### config.mk
export PLATFORM = asap7
export DESIGN_NAME = distributed_arithmetic_flat
export DESIGN_NICKNAME = d
export VERILOG_FILES = /design/src/rtl/distributed_arithmetic_pkg.sv /design/src/rtl/distributed_arithmetic_if.sv /design/src/rtl/distributed_arithmetic_lut.sv /design/src/rtl/distributed_arithmetic.sv /design/src/flat_wrapper.sv
export SDC_FILE = /design/constraint.sdc
export NUM_CORES = 1
export LEC_CHECK = 0
export BUFFER_PORTS_ARGS = -buffer_cell BUFx2_ASAP7_75t_R
export CORE_ASPECT_RATIO = 1.2
export CORE_MARGIN = 1
export CORE_UTILIZATION = 40
export CORNER = WC
export CTS_CLUSTER_DIAMETER = 20
export CTS_CLUSTER_SIZE = 28
export DETAILED_ROUTE_END_ITERATION = 8
export GPL_TIMING_DRIVEN = 0
export RECOVER_POWER = 25
export SKIP_LAST_GASP = 1
export SYNTH_ARGS = -nofsm -noshare
export SYNTH_HDL_FRONTEND = slang
export SYNTH_SLANG_ARGS = --single-unit
export TNS_END_PERCENT = 20
### constraint.sdc
# times in ps, capacitances in fF
create_clock -name clk_80 -period 752 [get_ports clk_80]
set_input_delay 112.8 -clock clk_80 [delete_from_list [all_inputs] [get_ports clk_80]]
set_output_delay 112.8 -clock clk_80 [all_outputs]
set_load 2 [all_outputs]
### src/rtl/distributed_arithmetic_pkg.sv
// Shared constants for the 3-tap binomial DA filter: widths, tap coefficients
// and the bit-plane lookup table builder.
package da_pkg;

  localparam int XW   = 4;
  localparam int YW   = 6;
  localparam int TAPS = 3;
  localparam int AW   = TAPS;
  localparam int LW   = 3;

  localparam int C0 = 1;
  localparam int C1 = 2;
  localparam int C2 = 1;

  typedef logic [(1 << AW)-1:0][LW-1:0] lut_rom_t;

  // Each entry is the coefficient sum of the taps whose bit is set in the address.
  function automatic lut_rom_t build_lut();
    lut_rom_t   rom;
    logic [AW-1:0] addr;
    int            sum;
    rom = '0;
    for (int i = 0; i < (1 << AW); i++) begin
      addr = AW'(i);
      sum  = 0;
      if (addr[0]) sum = sum + C0;
      if (addr[1]) sum = sum + C1;
      if (addr[2]) sum = sum + C2;
      rom[i] = LW'(sum);
    end
    return rom;
  endfunction

endpackage

### src/rtl/distributed_arithmetic_if.sv
// Sample/result bundle between the datapath and the filter stage.
interface distributed_arithmetic_if;
  import da_pkg::*;

  logic [XW-1:0] x_in_80;
  logic [YW-1:0] y_out_80;

  modport master (output x_in_80, input y_out_80);
  modport slave  (input x_in_80, output y_out_80);
endinterface

### src/rtl/distributed_arithmetic_lut.sv
// Combinational bit-plane ROM: 3-bit tap-bit address to partial coefficient sum.
module da_lut
  import da_pkg::*;
(
  input  logic [AW-1:0] addr,
  output logic [LW-1:0] value
);

  localparam lut_rom_t ROM = build_lut();

  // ROM read; the default arm keeps the decode fully specified.
  always_comb begin
    value = {LW{1'b0}};
    case (addr)
      3'd0:    value = ROM[0];
      3'd1:    value = ROM[1];
      3'd2:    value = ROM[2];
      3'd3:    value = ROM[3];
      3'd4:    value = ROM[4];
      3'd5:    value = ROM[5];
      3'd6:    value = ROM[6];
      3'd7:    value = ROM[7];
      default: value = {LW{1'b0}};
    endcase
  end

endmodule

### src/rtl/distributed_arithmetic.sv
// Fully parallel distributed-arithmetic FIR, y = x + 2*x[-1] + x[-2],
// one 4-bit unsigned sample per clock, registered 6-bit result.
module distributed_arithmetic
  import da_pkg::*;
(
  input  logic                     clk_80,
  input  logic                     rst_80,
  distributed_arithmetic_if.slave  bus
);

  logic [XW-1:0] d1_r;
  logic [XW-1:0] d2_r;
  logic [YW-1:0] y_r;
  logic [YW-1:0] y_next_s;
  logic [LW-1:0] plane_s [XW];

  // One LUT per bit plane; address bit 0 is the newest tap.
  for (genvar b = 0; b < XW; b++) begin : g_plane
    da_lut u_lut (
      .addr  ({d2_r[b], d1_r[b], bus.x_in_80[b]}),
      .value (plane_s[b])
    );
  end

  // Shift-add of the plane partial sums; peak is 4*15 = 60, so 6 bits never wrap.
  always_comb begin
    y_next_s = {YW{1'b0}};
    for (int b = 0; b < XW; b++) begin
      y_next_s = y_next_s + (YW'(plane_s[b]) << b);
    end
  end

  // Delay line and output register; reset discards all history.
  always_ff @(posedge clk_80 or negedge rst_80) begin
    if (!rst_80) begin
      d1_r <= {XW{1'b0}};
      d2_r <= {XW{1'b0}};
      y_r  <= {YW{1'b0}};
    end else begin
      d1_r <= bus.x_in_80;
      d2_r <= d1_r;
      y_r  <= y_next_s;
    end
  end

  assign bus.y_out_80 = y_r;

endmodule

### src/flat_wrapper.sv
// flat-port wrapper written by rule: the top's interface ports become plain ports
module distributed_arithmetic_flat import da_pkg::*;
  (clk_80, rst_80, bus_x_in_80, bus_y_out_80);
  distributed_arithmetic_if bus_i ();
  input  logic clk_80;
  input  logic rst_80;
  input wire logic [$bits(bus_i.x_in_80)-1:0] bus_x_in_80;
  output wire logic [$bits(bus_i.y_out_80)-1:0] bus_y_out_80;
  assign bus_i.x_in_80 = bus_x_in_80;
  assign bus_y_out_80 = bus_i.y_out_80;
  distributed_arithmetic u_core (.clk_80(clk_80), .rst_80(rst_80), .bus(bus_i));
endmodule
Word-level counts from Yosys, hierarchy flattened
Memory sizes are Yosys's and may differ from the RTL's.
Index checks and enable logic that the tools add are counted.
{"block": "totals", "reg_bits": 14, "mem_bits_ro": 96, "input_bits": 6, "out_inout_bits": 6, "elab_cells": 10, "mem_count": 4}
{"memory": "(no name shown)", "depth": 8, "word_bits": 3, "rd": 1, "rd_clocked_by_memory_dff": 0, "wr": 0, "line": "distributed_arithmetic_lut.sv:14", "text": "case (addr)"}
{"memory": "(no name shown)", "depth": 8, "word_bits": 3, "rd": 1, "rd_clocked_by_memory_dff": 0, "wr": 0, "line": "distributed_arithmetic_lut.sv:14"}
{"memory": "(no name shown)", "depth": 8, "word_bits": 3, "rd": 1, "rd_clocked_by_memory_dff": 0, "wr": 0, "line": "distributed_arithmetic_lut.sv:14"}
{"memory": "(no name shown)", "depth": 8, "word_bits": 3, "rd": 1, "rd_clocked_by_memory_dff": 0, "wr": 0, "line": "distributed_arithmetic_lut.sv:14"}
{"block": "classes", "add_sub_neg": 3}
{"cell": "$add A6 B5 Y6", "n": 1}
{"cell": "$add A6 B6 Y6", "n": 1}
{"cell": "$add A3 B4 Y5", "n": 1}

Longest topological paths before layout
Gate-level depths: netlist (run 1).
An unclocked memory read counts as a cell.
{"block": "depth", "depth_word": 4, "mapped_depth": 12, "depth_no_buf": 12}

Modules after synthesis
From an unflattened synthesis (run 1), not the netlist that was laid out.
{"block": "hier_totals", "cells_unflattened": 66, "hier_area_um2": 11.081}
{"module": "distributed_arithmetic", "n_inst": 1, "cells_per_inst": 50, "area_each_um2": 8.806, "seq_area_each_um2": 5.307}
{"module": "da_lut", "n_inst": 4, "cells_per_inst": 4, "area_each_um2": 0.569, "seq_area_each_um2": 0.000}

Worst setup path after synthesis (run 1)
Ideal clock, no wire load.
{"block": "synth_path", "path_type": "in2reg", "from": "input bus_x_in_80[0]", "to": "register u_core.y_r[5], in the netlist u_core.bus.y_out_80[5]", "setup_ps": 33.8, "arrival_time_ps": 533.4, "required_ps": 718.2, "path_slack_ps": 184.8, "path_stages": 12, "n_path_buf": 0, "path_cell_list": "INVx2 > OR3x2 > AND2x4 > NAND2x1 > FAx1 > INVx1 > OA21x2 > FAx1 > AND3x1 > INVx1 > FAx1 > OR2x2"}
{"block": "synth_via", "elab_chain_len": 4}
{"item": "from (decl)", "line": "flat_wrapper.sv:7", "text": "input wire logic [$bits(bus_i.x_in_80)-1:0] bus_x_in_80;"}
{"item": "$mem_v2 Z8 W3"}
{"item": "$add A3 B4 Y5", "line": "distributed_arithmetic.sv:29", "text": "y_next_s = y_next_s + (YW'(plane_s[b]) << b);"}
{"item": "$add A6 B5 Y6", "line": "distributed_arithmetic.sv:29"}
{"item": "$add A6 B6 Y6", "line": "distributed_arithmetic.sv:29"}
{"item": "via u_core.y_next_s[5]", "line": "distributed_arithmetic.sv:14", "text": "logic [YW-1:0] y_next_s;"}
{"item": "to (signal assigned)", "line": "distributed_arithmetic.sv:38", "text": "y_r <= {YW{1'b0}};"}
{"item": "to (signal assigned)", "line": "distributed_arithmetic.sv:42", "text": "y_r <= y_next_s;"}
{"item": "to (decl)", "line": "distributed_arithmetic.sv:13", "text": "logic [YW-1:0] y_r;"}
The timed path passes the listed nets, and every way through them passes these cells.

Worst setup path after layout (run 1)
{"block": "layout_path", "from": "register u_core.d1_r[0]", "to": "register u_core.y_r[5], in the netlist u_core.bus.y_out_80[5]"}
{"block": "layout_via", "elab_chain_len": 4}
{"item": "from (decl)", "line": "distributed_arithmetic.sv:11", "text": "logic [XW-1:0] d1_r;"}
{"item": "from (signal assigned)", "line": "distributed_arithmetic.sv:36", "text": "d1_r <= {XW{1'b0}};"}
{"item": "from (signal assigned)", "line": "distributed_arithmetic.sv:40", "text": "d1_r <= bus.x_in_80;"}
{"item": "$mem_v2 Z8 W3"}
{"item": "$add A3 B4 Y5", "line": "distributed_arithmetic.sv:29"}
{"item": "$add A6 B5 Y6", "line": "distributed_arithmetic.sv:29"}
{"item": "$add A6 B6 Y6", "line": "distributed_arithmetic.sv:29"}
{"item": "via u_core.y_next_s[5]", "line": "distributed_arithmetic.sv:14"}
The timed path passes the listed nets, and every way through them passes these cells.

==> results.cfg, run 1 <==
[clock_network]
clockRootBuffer = BUFx2
cts_hold_repair.buffers = 0
cts-buffers-inserted = 3
cts_setup_buffers = 0
cts_tree = done
clock_path_buffers = 2
clock-sinks = 14
clk_pin_slew_ps = 35
clk_latency_ps = 60
cts_htree_levels = 1
cts.repair.resized = 0

[detailed_routing]
firstDrtPassIters = 3
drt_iter0_markers = 8
vias = 472
drtAntennaViolNets = 0
via_per_inst = 3.806
wl_per_cell_um = 0.7903
finalWirelength_um = 98
drcViolationCount = 0

[timing]
slew_viol_final = 0
slew_headroom_pct = 58.87
hold_violations = 0
setup_viol = 0
skew_ps = 4.125
max_freq_mhz = 1728
fin_crit_sh_pct = 76.94
setup-tns-final_ps = 0
rsz0062_at_grt = false
period_minus_slack_ps = 578.6
worst_pin_slew_ps = 131.6

[layout]
nets = 98
final_layout_size_suffix_gt1_share_pct = 31.40
antenna_cells = 0
seqCellArea_um2 = 5.307
multi_input_area_um2 = 3.397
area_delta_synth_final_pct = 28.03
fill_cells = 126

[critical_path]
path_class = reg2reg
worst_ep_arrival_time_ps = 611
crit-reg2reg-launch = u_core.d1_r[0]
start_kind = flop
cp_max_fo = 3
worstPathRequired_ps = 784
critPathLaunch = u_core.d1_r[0]
critPathCaptureType = flop

[yosys]
yosysWarnings = 1
yosysSeqAreaShare_pct = 55.15
netlist_area_um2 = 9.623
synth-seq-cells = 14
syn_inst = 59
syn_avg_cell_area_um2 = 0.1631
synth_cell_types = 17

[floorplanning]
die_area_um2 = 47.75
rows = 19
core_area_um2 = 22.72
die_w_um = 6.477
initial_core_util_pct = 42.36
pin_count = 12
die_y_um = 7.372

[grt]
grt_pass1_vias = 481
grt_max_degree = 15
grt_pass1_wl_um = 176
grt.overflow.total = 0
grt_usage_pct = 3.027

[placement]
gp_congestion = 0.4707
io_buffer_count = 11
dp_hpwl_um = 86.30

[power]
power_density_mw_per_mm2 = 3304
p_leak_nw = 85.85
vdd_drop_max_uv = 1143
power.total_mw = 0.04071

[run]
maxCapViolCount = 0

[run_status]
status = completed

[hold_path]
hold_class = in2async
## layout by cell type, fill, tap and decap left out, drive strengths merged
cell,instances
BUF,15
FA,4
AND3,1
XNOR2,5
OR3,2
OR2,1
XOR2,3
INV,18
DFFASRHQN,14
AND2,1
TIEHI,14
OAI21,2
OA21,1
NAND2,5
## synth_stat cells (all sizes together)
cell       number  area share (%)
AND3            1            0.91
XNOR2           5             8.3
XOR2            3             5.2
OAI21           2             2.4
NAND2           5             4.5
OA21            1             1.1
OR3             2             2.0
OR2             1            0.91
BUF             1            0.76
TIEHI           1            0.45
FA              4             8.5
DFFASRHQN      14              55
AND2            1             1.5
INV            18             8.3
## layer usage
metal	routed length [um]	up-vias	GRT usage, %
M6	0	0	0
M7	0	-	0
M1	-	194	-
M3	50	14	5.993
M2	33	258	5.004
M5	5	0	2.425
M4	9	6	1.670
## worst max-delay path: stages (launching register included)
cell         delay (ps)
DFFASRHQNx1         111
OR3x2                70
AND2x4               37
NAND2x1              23
FAx1                 33
INVx1                18
OA21x2               36
FAx1                 80
AND3x1               51
INVx1                19
FAx1                 33
OR2x2                40
## sequential cells by signal, summed over array words and instances (netlist names)
signal               cells
u_core.d1_r              4
u_core.d2_r              4
u_core.bus.y_out_80      6
## cell families after synthesis
kind of cell / after synthesis / synth area share [%]
AO/OA/AOI/OAI: 3 / 3.485
other: 1 / 0.4545
AND/OR/NAND/NOR: 10 / 9.848
XOR/XNOR: 8 / 13.48
adder cells (fa/ha/maj): 4 / 8.485
buffers and inverters: 19 / 9.091
flip-flops: 14 / 55.15
## metrics by stage
step	instances	util, %	worst slack, ps	cell area [um2]	hold slack [ps]
global placement	121	53.27	134.4	12.10	86.68
CTS	124	54.24	166.5	12.32	53.56
detailed placement	121	53.27	126.4	12.10	87.69
finish	124	54.24	173.4	12.32	53.64
floorplan	72	-	184.8	10.19	84.05
global route	124	54.24	146.9	12.32	52.07
## report_power, final
part           internal [mW]  switching (mW)
Combinational        0.00674         0.00659
Clock                0.00321         0.00480
Sequential            0.0182         0.00104
Total                 0.0282          0.0124
## cell type report
cell class	instances	area share, %
Buffer	1	0.5917
Clock buffer	3	1.775
Inverter	18	6.509
Multi-Input combinational cell	25	27.57
Sequential cell	14	43.08
Tap cell	38	8.994
Tie cell	14	4.970
Timing Repair Buffer	11	6.509
## path summary, 6_finish.rpt
kind / endpoint / slack (ps) / depth (start not counted)
max: u_core.bus.y_out_80[5] / 173 / 11
min: u_core.d2_r[3] / 54 / 1
max reg2reg: u_core.bus.y_out_80[5] / 173 / 11
min reg2reg: u_core.d2_r[2] / 87 / 1
max in group asynchronous: u_core.bus.y_out_80[0] / 670 / 1
min in group clk_80: u_core.d1_r[2] / 56 / 1
Power figures use the tool's default switching activity.
==> run 2, diff against run 1 <==
==> constraint.sdc (replaced) <==
# times in ps, capacitances in fF
create_clock -name clk_80 -period 470 [get_ports clk_80]
set_input_delay 70.5 -clock clk_80 [delete_from_list [all_inputs] [get_ports clk_80]]
set_output_delay 70.5 -clock clk_80 [all_outputs]
set_load 2 [all_outputs]
==> run 2 against run 1 <==
The run now ends with negative setup slack unresolved; total power rose by 78%; utilization is 2.3 points higher; clock-buffer cell count is 1 higher; largest cell class unchanged.
==> results.cfg, run 2 (synthesis gave the netlist of run 1 again) <==
[run_status]
status = finished, violations left
violations = negative setup slack

[detailed_routing]
wl_per_cell_um = 0.8450
wl_m3_um = 58
drt_iter0_markers = 0
drtAntennaViolNets = 0
drcViolationCount = 0
via_per_inst = 4.078
firstDrtPassIters = 1
wl_m4_um = 11
vias = 526
drt-m2-wl_um = 34
finalWirelength_um = 109

[clock_network]
clk_pin_slew_ps = 40
clock_path_buffers = 2
clock-sinks = 14
clockRootBuffer = BUFx2
cts_htree_levels = 1
cts.repair.resized = 0
cts_tree = done
cts-buffers-inserted = 3
cts_hold_repair.buffers = 0
clk_latency_ps = 62

[grt]
grt.overflow.total = 0
grt_pass1_vias = 558
grt_usage_pct = 3.451
grt_max_degree = 15
grt_pass1_wl_um = 208

[timing]
setup-tns-final_ps = -114.1
max_freq_mhz = 1918
layout_setup_ws_ps = -51.44
slew_headroom_pct = 58.62
period_minus_slack_ps = 521.4
skew_ps = 5.521
slew_viol_final = 0
rsz0062_at_grt = true
fin_crit_sh_pct = 110.9
hold_violations = 0
setup_viol = 3
worst_pin_slew_ps = 132.4

[layout]
final_util_pct = 56.55
final_layout_size_suffix_gt1_share_pct = 36.26
final_common_cell = BUFx2
layout_common_cells = BUFx2, INVx1, DFFASRHQNx1, TIEHIx1, XNOR2x2
antenna_cells = 0
nets = 102
fin_cells = 129
area_delta_synth_final_pct = 33.48
design_area_um2 = 12.85
largest_reg_flops = 6

[run]
maxCapViolCount = 0

[critical_path]
worst_ep_arrival_time_ps = 555
crit_slowest_cell = DFFASRHQNx1
critPathTopFamily = simple AND/OR/NAND/NOR gates
start_kind = flop
cp_max_fo = 2
crit_top_cell = FAx1
path_buf_inv = 2
critPathMaxStageDelay_ps = 99
path_cells = OR3x2 -> AND2x4 -> NAND2x2 -> FAx1 -> INVx1 -> OA21x2 -> FAx1 -> AND3x1 -> INVx1 -> FAx1 -> OR2x2
critPathCaptureType = flop
path_class = reg2reg
worstPathRequired_ps = 503

[floorplanning]
pin_count = 12
initial_core_util_pct = 42.36
rows = 19
die_w_um = 6.477
die_y_um = 7.372
core_area_um2 = 22.72
die_area_um2 = 47.75

[placement]
place_area_um2 = 12.16
gp_congestion = 0.4587
io_buffer_count = 11
dp_hpwl_um = 89.20
place_inst = 121

[power]
power_frac_comb_pct = 31.1
switching_share_pct = 29.15
power_density_mw_per_mm2 = 5652
seqPwrFrac_pct = 42.3
switching_power_mw = 0.02116
clock_power_share_pct = 26.5
p_leak_nw = 93.68
power.total_mw = 0.07260
vdd_drop_max_uv = 2553
internal_power_mw = 0.05135

[hold_path]
hold_class = in2async
-- run 2: changes by cell type in the layout (fill, tap and decap cells not counted), sizes merged --
cell / change
BUF: +5
-- run 2: power groups by stage --
stage	Clock, mW	Sequential, mW	Combinational (mW)
5_1_grt	0.0202	0.0309	0.0240
3_3_place_gp	0	0.0314	0.0216
2_1_floorplan	0	0.0314	0.0159
4_1_cts	0.0197	0.0307	0.0230
6_report	0.0193	0.0307	0.0226
3_5_place_dp	0	0.0315	0.0219
-- run 2: worst reg2reg max path: cells and delay by family, from the launching register on --
kind	cells	stage delay [ps]
simple gates	5	197
fa+ha+maj	3	123
flops	1	99
compound gates	1	37
buf+inv	2	35
-- run 2: per-stage QoR --
stage	hold WS, ps	worst slack (ps)
floorplan	42.25	-63.77
global route	7.740	-73.77
finish	6.793	-51.44
global placement	83.46	-85.10
CTS	6.827	-52.89
detailed placement	83.84	-94.36
-- run 2: metal layers --
| metal | track usage [%] | vias to the layer above | share of wire, % |
|---|---|---|---|
| M1 | - | 202 | - |
| M7 | 0 | - | 0 |
| M4 | 1.757 | 8 | 10 |
| M5 | 1.866 | 0 | 4.6 |
| M6 | 0 | 0 | 0 |
| M2 | 5.408 | 297 | 31 |
| M3 | 7.875 | 19 | 53 |
-- run 2: layout make-up --
| type | instances | area (um2) |
|---|---|---|
| Tie cell | 14 | 0.6124 |
| Sequential cell | 14 | 5.307 |
| Timing Repair Buffer | 15 | 1.094 |
| Inverter | 18 | 0.8019 |
| Clock buffer | 4 | 0.3937 |
| Tap cell | 38 | 1.108 |
| Fill cell | 128 | 9.871 |
| Buffer | 1 | 0.07290 |
| Multi-Input combinational cell | 25 | 3.455 |
-- run 2: path summary, 6_finish.rpt --
kind	startpoint	end	slack [ps]	cells past startpoint
worst max-delay path	u_core.d1_r[0]	u_core.bus.y_out_80[5]	-51	11
worst min-delay path	rst_80	u_core.d1_r[0]	7	1
worst max register to register	u_core.d1_r[0]	u_core.bus.y_out_80[5]	-51	11
worst min register to register	u_core.d1_r[2]	u_core.d2_r[2]	88	1
max in group asynchronous	rst_80	u_core.bus.y_out_80[5]	433	1
min in group clk_80	bus_x_in_80[1]	u_core.d1_r[1]	9	1
-- run 2: repair_timing --
| action | 4_1_cts | 5_1_grt |
|---|---|---|
| setup buffers | 4 | 0 |
| pin swaps | 2 | 1 |
| setup endpoints to repair | 3 | 3 |
